File: src/rtl/spm_bank_scheduler_pkg.sv
// Shared SPM read-path sizing and bank index type for the bank conflict scheduler.
package spm_bank_scheduler_pkg;

  localparam int SM_PROCESSING_ELEMENTS = 16;
  localparam int SM_MEMORY_BANKS        = 16;
  localparam int SM_BANK_ADDR_W         = $clog2(SM_MEMORY_BANKS);

  typedef logic [SM_BANK_ADDR_W-1:0] sm_bank_address_t;

  // Width of a pass counter that must count up to n passes.
  function automatic int pass_id_width(input int n);
    return $clog2(n + 1);
  endfunction

endpackage

File: src/rtl/spm_conflict_grant.sv
// Combinational bank-conflict arbiter: lowest pending lane wins each bank.
// Also flags whether this grant drains every pending lane.
module spm_conflict_grant
  import spm_bank_scheduler_pkg::*;
#(
  parameter int N_LANES = SM_PROCESSING_ELEMENTS,
  parameter int BANK_W  = SM_BANK_ADDR_W
) (
  input  logic [N_LANES-1:0]        pending,
  input  logic [N_LANES*BANK_W-1:0] bank_indexes,
  output logic [N_LANES-1:0]        grant,
  output logic                      last
);

  // Grant lane i unless a lower pending lane targets the same bank.
  always_comb begin
    grant = '0;
    for (int i = 0; i < N_LANES; i++) begin : g_lane
      logic hit;
      hit = 1'b0;
      for (int j = 0; j < i; j++) begin
        hit = hit | (pending[j] &
              (bank_indexes[j*BANK_W +: BANK_W] == bank_indexes[i*BANK_W +: BANK_W]));
      end
      grant[i] = pending[i] & ~hit;
    end
    last = ((pending & ~grant) == '0);
  end

endmodule

File: src/rtl/spm_bank_scheduler.sv
// SPM read-path conflict scheduler: splits a lane request into conflict-free
// bank passes, issued one per cycle under valid/ready backpressure.
module spm_bank_scheduler
  import spm_bank_scheduler_pkg::*;
#(
  parameter int N_LANES = SM_PROCESSING_ELEMENTS,
  parameter int N_BANKS = SM_MEMORY_BANKS,
  localparam int BANK_W = $clog2(N_BANKS),
  localparam int ID_W   = pass_id_width(N_LANES)
) (
  input  logic                      clk,
  input  logic                      reset,
  input  logic                      req_valid,
  output logic                      req_ready,
  input  logic [N_LANES-1:0]        req_mask,
  input  logic [N_LANES*BANK_W-1:0] req_bank_indexes,
  output logic                      pass_valid,
  input  logic                      pass_ready,
  output logic [N_LANES-1:0]        pass_mask,
  output logic [N_LANES*BANK_W-1:0] pass_bank_indexes,
  output logic                      pass_last,
  output logic [ID_W-1:0]           pass_id
);

  typedef enum logic {
    IDLE  = 1'b0,
    ISSUE = 1'b1
  } state_t;

  state_t                    state_q, state_d;
  logic [N_LANES-1:0]        pending_q, pending_d;
  logic [N_LANES*BANK_W-1:0] bank_q, bank_d;
  logic [ID_W-1:0]           pass_id_q, pass_id_d;
  logic [N_LANES-1:0]        grant;
  logic                      last;

  spm_conflict_grant #(
    .N_LANES (N_LANES),
    .BANK_W  (BANK_W)
  ) u_grant (
    .pending      (pending_q),
    .bank_indexes (bank_q),
    .grant        (grant),
    .last         (last)
  );

  // Next-state and handshake decode; a request accepted on the last pass
  // overrides the return to IDLE so back-to-back requests need no bubble.
  always_comb begin
    state_d    = state_q;
    pending_d  = pending_q;
    bank_d     = bank_q;
    pass_id_d  = pass_id_q;
    req_ready  = 1'b0;
    pass_valid = 1'b0;
    case (state_q)
      IDLE: begin
        req_ready = 1'b1;
      end
      ISSUE: begin
        pass_valid = 1'b1;
        req_ready  = pass_ready & last;
        if (pass_ready) begin
          pending_d = pending_q & ~grant;
          if (last) begin
            state_d   = IDLE;
            pass_id_d = '0;
          end else begin
            pass_id_d = pass_id_q + ID_W'(1);
          end
        end else begin
          pending_d = pending_q;
        end
      end
      default: begin
        state_d   = IDLE;
        pending_d = '0;
      end
    endcase
    if (req_valid && req_ready) begin
      state_d   = ISSUE;
      pending_d = req_mask;
      bank_d    = req_bank_indexes;
      pass_id_d = '0;
    end else begin
      bank_d = bank_q;
    end
  end

  // Scheduler state registers.
  always_ff @(posedge clk or negedge reset) begin
    if (!reset) begin
      state_q   <= IDLE;
      pending_q <= '0;
      bank_q    <= '0;
      pass_id_q <= '0;
    end else begin
      state_q   <= state_d;
      pending_q <= pending_d;
      bank_q    <= bank_d;
      pass_id_q <= pass_id_d;
    end
  end

  assign pass_mask         = grant;
  assign pass_last         = last;
  assign pass_id           = pass_id_q;
  assign pass_bank_indexes = bank_q;

endmodule

File: config.mk
export PLATFORM = ihp-sg13g2
export DESIGN_NAME = spm_bank_scheduler
export DESIGN_NICKNAME = d
export VERILOG_FILES = /design/src/rtl/spm_bank_scheduler_pkg.sv /design/src/rtl/spm_conflict_grant.sv /design/src/rtl/spm_bank_scheduler.sv
export SDC_FILE = /design/constraint.sdc
export NUM_CORES = 1
export LEC_CHECK = 0
export BUFFER_PORTS_ARGS = -buffer_cell sg13g2_buf_2
export CORE_AREA = 25 25 230 233
export CTS_BUF_LIST = sg13g2_buf_4 sg13g2_buf_8 sg13g2_buf_16
export CTS_CLUSTER_SIZE = 4
export DETAILED_ROUTE_END_ITERATION = 10
export DIE_AREA = 0 0 255 258
export PLACE_DENSITY = 0.69
export SYNTH_ARGS = -nofsm -noshare
export SYNTH_HDL_FRONTEND = slang
export SYNTH_SLANG_ARGS = --single-unit
File: constraint.sdc
create_clock -name clk -period 3.1 [get_ports clk]
set_input_delay 0.31 -clock clk [delete_from_list [all_inputs] [get_ports clk]]
set_output_delay 0.31 -clock clk [all_outputs]
set_load 0.01 [all_outputs]
# Yosys cells after proc, flatten, opt, wreduce, memory -nomap -nowiden
# Index checks and enable logic that the tools add are counted.
# op_classes
n_addsub	1
n_eq_ne	120
n_mux	13
bitwise_logic	259
n_reduce_logical	5
# op_table
operator	count
$eq A4 B4 Y1	120
$and A1 B1 Y1	136
$or A1 B1 Y1	105
$mux W16	3
$mux W5	4
$and A16 B16 Y16	1
$logic_not A16 Y1	1
$not A1 Y1	16
$not A16 Y16	1
$add A5 B1 Y5 const B	1
$mux W1	5
$reduce_bool A2 Y1	2
$pmux W1 S2	1
$reduce_and A2 Y1	1
$logic_and A1 B1 Y1	1
# totals
ff_bits	86
inputBits	84
output_inout_bits	88
word_cells	402

# Logic depth before layout (Yosys ltp)
# Gate-level depths: netlist (run 1).
# logic_depth
ltp_word	26
mapped_depth	15
ltp_nobuf	10

# By module
# From an unflattened synthesis (run 1), not the netlist that was laid out.
# unflattened
cells_unflattened	1197
area_unflattened_um2	20004.8
# by_module_without_submodules
module	instances	cells_each	area_per_inst_um2
spm_conflict_grant	1	953	13311.5
spm_bank_scheduler	1	244	6693.3

# Worst setup path before layout (run 1)
# Ideal clock, no wire load.
# synth_timing
kind	reg-to-reg
start	register bank_q[31], in the netlist pass_bank_indexes[31]
end	register bank_q[60], in the netlist pass_bank_indexes[60]
setup_ns	0.118
t_arrival_ns	1.781
slack_ns	1.201
path_stages_with_launch	16
path_buffers	5
path_cell_list	dfrbpq_1 > buf_16 > buf_8 > xor2_1 > nor2_1 > a22oi_1 > and4_1 > nor2_1 > or4_1 > or4_1 > buf_4 > inv_8 > a22oi_1 > buf_8 > buf_16 > mux2_1
# synth_between
elab_chain_len	18
# synth_rtl
item	line_no	text
start, declared	spm_bank_scheduler.sv:32	logic [N_LANES*BANK_W-1:0] bank_q, bank_d;
start signal, assigned	spm_bank_scheduler.sv:100	bank_q <= bank_d;
$eq A4 B4 Y1	spm_conflict_grant.sv:23	(bank_indexes[j*BANK_W +: BANK_W] == bank_indexes[i*BANK_W +: BANK_W]));
$and A1 B1 Y1	spm_conflict_grant.sv:22	hit = hit | (pending[j] &
$or A1 B1 Y1 (8 in a row)	spm_conflict_grant.sv:22	
$not A1 Y1	spm_conflict_grant.sv:25	grant[i] = pending[i] & ~hit;
$and A1 B1 Y1	spm_conflict_grant.sv:25	
$not A16 Y16 (*)	spm_conflict_grant.sv:27	last = ((pending & ~grant) == '0);
$and A16 B16 Y16 (*)	spm_conflict_grant.sv:27	
$logic_not A16 Y1 (*)	spm_conflict_grant.sv:27	
named net pass_last	spm_bank_scheduler.sv:21	output logic pass_last,
$and A1 B1 Y1 (*)	spm_bank_scheduler.sv:62	req_ready = pass_ready & last;
$pmux W1 S2 (*)	spm_bank_scheduler.sv:56	case (state_q)
$logic_and A1 B1 Y1 (*)	spm_bank_scheduler.sv:80	if (req_valid && req_ready) begin
# Mark *: on every way through the listed nets, which the timed path passes. The rest lies on a longest branch.
# A chain may end at the register's enable or synchronous reset.

# Worst setup path after layout (run 1)
# layout_timing
start	register bank_q[1], in the netlist pass_bank_indexes[1]
end	output port req_ready
# layout_between
elab_chain_len	23
# layout_rtl
item	line_no	text
$eq A4 B4 Y1	spm_conflict_grant.sv:23	
$and A1 B1 Y1	spm_conflict_grant.sv:22	
$or A1 B1 Y1 (14 in a row)	spm_conflict_grant.sv:22	
$not A1 Y1	spm_conflict_grant.sv:25	
$and A1 B1 Y1	spm_conflict_grant.sv:25	
$not A16 Y16 (*)	spm_conflict_grant.sv:27	
$and A16 B16 Y16 (*)	spm_conflict_grant.sv:27	
$logic_not A16 Y1 (*)	spm_conflict_grant.sv:27	
$and A1 B1 Y1 (*)	spm_bank_scheduler.sv:62	
$pmux W1 S2 (*)	spm_bank_scheduler.sv:56	
end, declared	spm_bank_scheduler.sv:14	output logic req_ready,
# Mark *: on every way between the ends. The rest lies on a longest branch, timed or not.

==> results of run 1 <==
metal layers:
layer   part of all wire (%)  vias up  routed length, µm
Metal1                     -     4415                  -
Metal2                    47     4336              24900
Metal3                    46      463              24100
Metal4                   6.8       13               3570
Metal5                  0.19        -                101
critical path: stages, from the launching register on:
cell and delay, ps:
dfrbpq_1 370, buf_4 250, xor2_1 120, nor3_1 60
nand3_1 90, nand4_1 250, nor4_2 370, o21ai_1 130
or4_1 340, inv_8 50, nand2_1 80, nand2_1 60
buf_2 90
final timing paths:
path | from | end | depth (start not counted)
min reg2reg | pass_id[4] | pass_id[4] | 2
min | req_mask[0] | pending_q[0] | 3
max in group asynchronous | reset | pass_bank_indexes[30] | 4
max | pass_bank_indexes[1] | req_ready | 12
max reg2reg | pass_bank_indexes[1] | pass_bank_indexes[34] | 13
min in group asynchronous | reset | pass_bank_indexes[62] | 1
flip-flops by register name (all words and copies together), names as in the netlist:
register / count
pending_q: 16
pass_id: 5
pass_bank_indexes: 64
state_q: 1
cell usage in the layout, fill, tap and decap left out, drive strengths merged:
master / count
a21o: 2
or2: 1
nor4: 4
xor2: 402
mux2: 79
nand3: 63
buf: 377
a21oi: 19
and3: 1
nand4: 17
nor2: 71
a221oi: 1
a22oi: 32
inv: 30
or4: 4
o21ai: 12
dfrbpq: 86
nand2: 10
and4: 4
and2: 12
xnor2: 81
nor3: 123
per-stage QoR:
stage               instances  hold slack [ps]  area [µm²]  utilization [%]
floorplan                1194              335       20700                -
global placement         1404              324       19300             46.3
detailed placement       1404              328       19300             46.3
CTS                      1431              165       20100             48.2
global route             1431              164       20100             48.2
finish                   1431              184       20100             48.2
area by class of cell:
type | instances | area, µm² | area share (%)
Clock buffer | 17 | 749 | 3.72
Clock inverter | 10 | 54.4 | 0.271
Inverter | 20 | 129 | 0.640
Multi-Input combinational cell | 938 | 11900 | 59.1
Sequential cell | 86 | 4210 | 20.9
Timing Repair Buffer | 360 | 3090 | 15.3
cell families (layout without fill, tap and decap cells):
family / count (synthesis) / after routing / share of synthesized area (%)
compound gates: 66 / 66 / 3.23
xor+xnor: 483 / 483 / 33.9
buf+inv: 170 / 407 / 22.1
flops: 86 / 86 / 20.4
mux: 79 / 79 / 6.94
simple gates: 310 / 310 / 13.4
==> results.json, run 1 <==
{
  "status": "finished with violations",
  "violations": "max-fanout violations",
  "cts.sinks": 86,
  "postLayoutSetupSlackWorst_ps": 235,
  "use_metal4_pct": 0.613,
  "htree_num_levels": 4,
  "maxSlewHeadroom_pct": 86.2,
  "period_share_pct": 92.4,
  "hp-class": "primary input to register",
  "netlist.area_leader.share_pct": 28.2,
  "grt_remaining_overflow": 0,
  "syn_nets": 1278,
  "clkTransAtPathRegs_ps": 30,
  "wl_mm": 52.7,
  "worstPathArrival_ps": 2550,
  "dieArea_um2": 65800,
  "timing_worst_setup_path_type": "register to output pin",
  "grt_usage_pct": 10.4,
  "wl_per_cell_um": 36.8,
  "tritoncts": "done",
  "finClkSkew_ps": 8.85,
  "cts-root-buf": "buf_8",
  "drc": 0,
  "yosys.cell_types.count": 29,
  "holdBufCountCts": 0,
  "n_antenna_cell": 0,
  "fmax_mhz": 349,
  "viasPerCell": 6.45,
  "antenna_found_initial": 0,
  "die_h_um": 258,
  "netlist_top_cells_count": "402 x xor2_1, 123 x nor3_1, 86 x dfrbpq_1",
  "dr.first_iter.drc_count": 743,
  "yosysMostFrequentCell": "xor2_1",
  "yosysSeqAreaShare_pct": 20.4,
  "ant_nets": 0,
  "startpoint_type": "register",
  "place_ws_ps": 320,
  "first_pass_iters": 5,
  "numCtsBuffers": 17,
  "fin_nets": 1507,
  "synth-seq-cells": 86,
  "grt_start_max_net_pins": 17,
  "drv_fanout": 1,
  "rsz0062_at_grt": "no",
  "grt_pass1_wl_mm": 75.2,
  "synth_warnings": 1,
  "area_growth_syn_to_layout_pct": -2.62,
  "drv_slew": 0,
  "layout_min_cycle_time_ps": 2860,
  "dp_hpwl_mm": 42.0,
  "cap_violations": 0,
  "grt_busiest_layer": "Metal2",
  "yosysTopAreaCell": "xor2_1",
  "finalHoldViolations": 0,
  "vias": 9227,
  "syn-cell-area_um2": 20700,
  "required_ps": 2790,
  "rows": 54,
  "post-cts-setup-buffers": 0,
  "clockBufferDepth": 2,
  "design.core.area_um2": 41700,
  "nFillCells": 2519,
  "grt.metal2_usage_pct": 24.8,
  "n_tap_cell": 0,
  "floorplan.initialDensity_pct": 49.5,
  "post_cts_resized": 0,
  "cp_max_fo": 8,
  "grt_pass1_vias": 9222,
  "clk_latency_ps": 310,
  "place_congestion": 0.541,
  "max_slew.worst_pin.slew_ps": 347,
  "setup_tns_ps": 0,
  "syn_inst": 1194,
  "avgSynthCellArea_um2": 17.3,
  "numPortBuffers": 171,
  "grt.metal3_usage_pct": 17.0,
  "die_w_um": 255,
  "synth_area_leaders": "xor2_1 28%, dfrbpq_1 20%, buf_16 11%, buf_8 9.6%, mux2_1 6.9%",
  "io_pins": 172,
  "drive_gt1_share_pct": 16.6,
  "cp-end-kind": "output pin",
  "reg2reg_slack_ps": 300,
  "synthFlopType": "dfrbpq_1",
  "final-setup-viol-count": 0
}
Power of run 1 is left out: the tool's default activity adds up to more than one toggle a clock period on the data nets, which glitch-free logic cannot reach.
==> run 2, diff against run 1 <==
Settings changed: CELL_PAD_IN_SITES_DETAIL_PLACEMENT set to 0, CELL_PAD_IN_SITES_GLOBAL_PLACEMENT set to 1, PLACE_DENSITY 0.69 to unset, PLACE_DENSITY_LB_ADDON set to 0.1.
==> run 2 against run 1 <==
  * The flow still finishes with violations (max-fanout violations)
  * Clock skew shrank 4.0 ps
  * First-iteration DRC count shrank 37%
  * Flip-flop and latch count is the same
  * Cell count grew 1.4%
  * Core utilization grew 1.1 points
  * Hold slack lost 4.1 ps
  * Via count shrank 2.4%
  * Design area grew 2.2%
  * Global-route usage grew 0.62 points
  * Maximum frequency shrank 1.6%
  * Critical path depth grew 1
  * Critical path type unchanged
==> results.json, run 2 (synthesis gave the netlist of run 1 again) <==
{
  "io_pins": 172,
  "required_ps": 2790,
  "htree_num_levels": 4,
  "n_tap_cell": 0,
  "holdBufCountCts": 0,
  "placed_area_um2": 19700,
  "mostFrequentLayoutCell": "xor2_1",
  "metal4_length_mm": 1.46,
  "drv_slew": 0,
  "finalHoldViolations": 0,
  "antenna_found_initial": 0,
  "cap_violations": 0,
  "setup_tns_ps": 0,
  "cts-root-buf": "buf_8",
  "layout_min_cycle_time_ps": 2910,
  "wl_metal3_mm": 26.2,
  "vias": 9010,
  "worstPathCellList": "buf_1, xor2_1, nor3_1, a22oi_1, nand4_1, o21ai_1, nand4_1, or4_1, buf_4, inv_8, nand2_1, nand2_1, buf_2",
  "grt_pass1_vias": 9354,
  "clkTransAtPathRegs_ps": 30,
  "final-setup-viol-count": 0,
  "cp_max_fo": 7,
  "first_pass_iters": 5,
  "timing_worst_setup_path_type": "register to output pin",
  "tritoncts": "done",
  "grt_pass1_wl_mm": 79.0,
  "fmax_mhz": 343,
  "wl_per_cell_um": 38.1,
  "numPortBuffers": 171,
  "startpoint_type": "register",
  "finClkSkew_ps": 4.85,
  "slowest_stage": "nand4_1",
  "grt_usage_pct": 11.0,
  "final_cell_mix": "402 x xor2_1, 217 x buf_2, 132 x buf_1",
  "violations": "max-fanout violations",
  "critPathLaunch": "pass_bank_indexes[16]",
  "die_w_um": 255,
  "drive_gt1_share_pct": 19.7,
  "clockBufferDepth": 2,
  "viasPerCell": 6.21,
  "grt_remaining_overflow": 0,
  "cts.sinks": 86,
  "numCtsBuffers": 17,
  "area_growth_syn_to_layout_pct": -0.439,
  "floorplan.initialDensity_pct": 49.5,
  "wl_mm": 55.2,
  "grt_start_max_net_pins": 17,
  "r2r_start": "pass_bank_indexes[16]",
  "n_antenna_cell": 0,
  "max_slew.worst_pin.slew_ps": 340,
  "die_h_um": 258,
  "dieArea_um2": 65800,
  "place_congestion": 0.519,
  "cp_num_buf_inv": 4,
  "cp-end-kind": "output pin",
  "drc": 0,
  "drt-metal2-wl_mm": 27.6,
  "dp_hpwl_mm": 43.6,
  "maxSlewHeadroom_pct": 86.4,
  "status": "finished with violations",
  "holdCritStartpoint": "req_mask[0]",
  "drv_fanout": 1,
  "clk_latency_ps": 300,
  "max_stage_delay_ps": 310,
  "design.core.area_um2": 41700,
  "final_area_um2": 20600,
  "largest_reg_flops": 64,
  "rows": 54,
  "dr.first_iter.drc_count": 467,
  "worstPathArrival_ps": 2600,
  "critical-path-top-delay-family": "simple AND/OR/NAND/NOR gates",
  "rsz0062_at_grt": "no",
  "ant_nets": 0,
  "fin_nets": 1527,
  "period_share_pct": 94.0,
  "hp-class": "primary input to register"
}
[run 2: changes by cell type in the layout (fill, tap and decap cells not counted), sizes merged]
| cell | before | now |
|---|---|---|
| buf | 377 | 397 |
[run 2: worst min-delay path: stages]
cell and delay, ps:
buf_2 60, inv_1 30, o21ai_1 50
[run 2: what timing repair did]
item                                    CTS  global route
endpoints found under the setup margin    1            58
pin swaps                                 1             4
setup buffers                             0             4
resized for setup                         1            19
[run 2: worst paths after layout]
path	cells after the start	to	slack (ps)
setup / recovery	13	req_ready	190
hold / removal	3	pending_q[0]	180
setup reg to reg	14	pass_bank_indexes[62]	240
hold reg to reg	2	pass_id[4]	330
max in group asynchronous	5	pass_bank_indexes[35]	2020
min in group asynchronous	1	pass_bank_indexes[44]	260
[run 2: cell type report]
class,instances,area [µm²]
Clock buffer,17,749
Inverter,20,129
Multi-Input combinational cell,938,11900
Timing Repair Buffer,380,3510
Fill cell,2534,21200
Sequential cell,86,4240
Clock inverter,10,54.4
[run 2: metal layers]
| metal | up-vias | global-route usage [%] | part of all wire (%) |
|---|---|---|---|
| Metal1 | 4468 | - | - |
| Metal2 | 4339 | 25.7 | 50 |
| Metal3 | 201 | 18.8 | 47 |
| Metal4 | 2 | 0.266 | 2.6 |
| Metal5 | - | 0.0157 | 0.042 |
[run 2: metrics by stage]
step           std cells  hold WS [ps]  setup slack [ps]  util, %
2_1_floorplan       1194           335              1200        -
3_3_place_gp        1420           323              84.3     47.2
3_5_place_dp        1420           327              85.5     47.2
4_1_cts             1447           154              34.5     49.1
5_1_grt             1451           141              35.5     49.3
6_report            1451           180               187     49.3
Power of run 2 is left out for the same reason.
==> run 3, diff against run 2 <==
Settings changed: ABC_AREA set to 1, CORE_AREA 25 25 230 233 to 25 25 247 250, DIE_AREA 0 0 255 258 to 0 0 272 275, SLEW_MARGIN set to 0.
==> run 3 against run 2 <==
  * The run still ends with max-fanout violations unresolved
  * Non-clock buffer count rose by 41
  * Clock skew grew 1.7 ps
  * Sequential share of layout area fell by 2.6 points
  * Core utilization is 1.9 points lower
  * Area after synthesis rose by 17%
  * Hold slack worse by 8.9 ps
  * Synthesized cell count is 56% higher
  * Critical path depth rose by 5
  * Flip-flop and latch count did not move
  * Die area is 14% higher
  * Critical path type is now register to register
  * Critical endpoint is now pass_bank_indexes[39]
  * Largest cell class unchanged
==> results.json, run 3 <==
{
  "status": "finished with violations",
  "violations": "max-fanout violations",
  "holdBufCountCts": 0,
  "dr.first_iter.drc_count": 1130,
  "synthFlopType": "dfrbpq_1",
  "vias": 13400,
  "wl_per_cell_um": 36.1,
  "finalHoldViolations": 0,
  "worstPathArrival_ps": 2970,
  "yosysSeqAreaShare_pct": 17.4,
  "reg2regPathDepth": 18,
  "cts.sinks": 86,
  "clk_latency_ps": 310,
  "postLayoutSetupSlackWorst_ps": 316,
  "synth-seq-cells": 86,
  "netlist_top_cells_count": "435 x nor2_1, 243 x nand2_1, 141 x buf_8",
  "cp-endpoint": "pass_bank_indexes[39]",
  "tritoncts": "done",
  "grt_remaining_overflow": 0,
  "vdd.ir_drop.worst_uv": 17200,
  "r2r_start": "pass_bank_indexes[35]",
  "syn-cell-area_um2": 24200,
  "avgSynthCellArea_um2": 13.0,
  "antenna_found_initial": 0,
  "clockBufferDepth": 2,
  "rows": 59,
  "netlist.area_leader.share_pct": 17.4,
  "yosysMostFrequentCell": "nor2_1",
  "design.core.area_um2": 49300,
  "critPathLaunch": "pass_bank_indexes[35]",
  "timing_worst_setup_path_type": "register to register",
  "max_slew.worst_pin.slew_ps": 397,
  "dieArea_um2": 74800,
  "p_per_area_nw_per_um2": 499,
  "syn_nets": 1951,
  "fin_nets": 2196,
  "cp-end-kind": "register",
  "area_growth_syn_to_layout_pct": -3.42,
  "clkTransAtPathRegs_ps": 30,
  "hp-class": "primary input to register",
  "finClkSkew_ps": 6.50,
  "finalPower_uw": 11700,
  "place_ws_ps": 370,
  "grt_pass1_vias": 12800,
  "n_tap_cell": 0,
  "ant_nets": 0,
  "synth_area_leaders": "dfrbpq_1 17%, buf_8 14%, nor2_1 13%, xnor2_1 7.6%, nand2_1 7.3%",
  "floorplan.initialDensity_pct": 49.1,
  "final-setup-viol-count": 0,
  "die_h_um": 275,
  "mostFrequentLayoutCell": "nor2_1",
  "grt_usage_pct": 13.2,
  "synth_warnings": 1,
  "post-cts-setup-buffers": 0,
  "final_cell_mix": "435 x nor2_1, 243 x nand2_1, 218 x buf_1",
  "nFillCells": 3242,
  "first_pass_iters": 5,
  "io_pins": 172,
  "fmax_mhz": 359,
  "drc": 0,
  "startpoint_type": "register",
  "numPortBuffers": 171,
  "post_cts_resized": 0,
  "power.static_leakage_uw": 1.71,
  "layout_min_cycle_time_ps": 2780,
  "rr_endpoint": "pass_bank_indexes[39]",
  "syn_inst": 1867,
  "viasPerCell": 6.30,
  "reg2reg_slack_ps": 320,
  "numCtsBuffers": 17,
  "yosys.cell_types.count": 30,
  "drive_gt1_share_pct": 19.1,
  "largest_reg_flops": 64,
  "grt_start_max_net_pins": 17,
  "drv_slew": 0,
  "n_antenna_cell": 0,
  "rsz0062_at_grt": "no",
  "wl_mm": 76.6,
  "yosysTopAreaCell": "dfrbpq_1",
  "cts-root-buf": "buf_8",
  "period_share_pct": 89.8,
  "setup_tns_ps": 0,
  "die_w_um": 272,
  "drv_fanout": 1,
  "place_congestion": 0.544,
  "grt_pass1_wl_mm": 108,
  "maxSlewHeadroom_pct": 84.2,
  "dp_hpwl_mm": 61.6,
  "required_ps": 3280,
  "cap_violations": 0,
  "cp_max_fo": 8,
  "htree_num_levels": 4
}
-- run 3: kinds of logic after synthesis --
kind of cell              Yosys count  synth area share [%]
xor gates and xnor gates          209                  12.5
DFF                                86                  17.4
AOI/OAI and AO/OA                 255                  11.2
buffers and inverters             313                  25.8
and+or+nand+nor                  1004                  33.1
-- run 3: power breakdown --
part / internal [µW] / switching [µW]
Sequential: 2150 / 779
Combinational: 2860 / 4650
Clock: 784 / 439
-- run 3: worst max-delay path, stage by stage, from the launching register on --
cell and delay [ps]:
dfrbpq_1 250, buf_1 250, buf_1 250, xor2_1 150, nor3_1 50, nand3_1 50, nand2_1 60, nor2_1 60
nand3_1 260, nand2_1 120, nand2_1 100, nor2_2 90, nand3_1 110, nand2_2 90, nand2_2 320, buf_16 170
buf_2 100, nor2_1 110, a21oi_2 50
-- run 3: worst min path at each step --
stage / start / to / slack (ps) / cells past startpoint
final: req_mask[0] / pending_q[0] / 170 / 3
after global routing: req_bank_indexes[8] / pass_bank_indexes[8] / 140 / 3
after CTS: req_mask[0] / pending_q[0] / 140 / 3
after detailed placement: pending_q[13] / pending_q[13] / 320 / 2
after global placement: pending_q[13] / pending_q[13] / 310 / 2
after floorplan: pending_q[15] / pending_q[15] / 280 / 2
-- run 3: final cells by class --
type | instances | area, µm² | area share (%)
clock buffer | 17 | 749 | 3.20
clock inverter | 10 | 54.4 | 0.233
inverter | 118 | 1090 | 4.67
multi-input combinational | 1468 | 13800 | 58.9
sequential | 86 | 4210 | 18.0
timing repair buffer | 421 | 3510 | 15.0
-- run 3: metrics by stage --
| stage | cells | util (%) | instance area [µm²] | hold WS [ps] |
|---|---|---|---|---|
| CTS | 2120 | 47.4 | 23400 | 136 |
| global placement | 2093 | 45.8 | 22600 | 313 |
| finish | 2120 | 47.4 | 23400 | 171 |
| floorplan | 1867 | - | 24200 | 280 |
| detailed placement | 2093 | 45.8 | 22600 | 318 |
| global route | 2120 | 47.4 | 23400 | 136 |
-- run 3: layer usage --
layer | wire (µm) | up-vias | GRT usage (%)
Metal5 | 129 | - | 0
Metal4 | 5780 | 15 | 0.820
Metal3 | 34800 | 697 | 21.8
Metal2 | 35800 | 6194 | 31.2
Metal1 | - | 6456 | -
No activity file was read; power rests on OpenSTA's default activity.
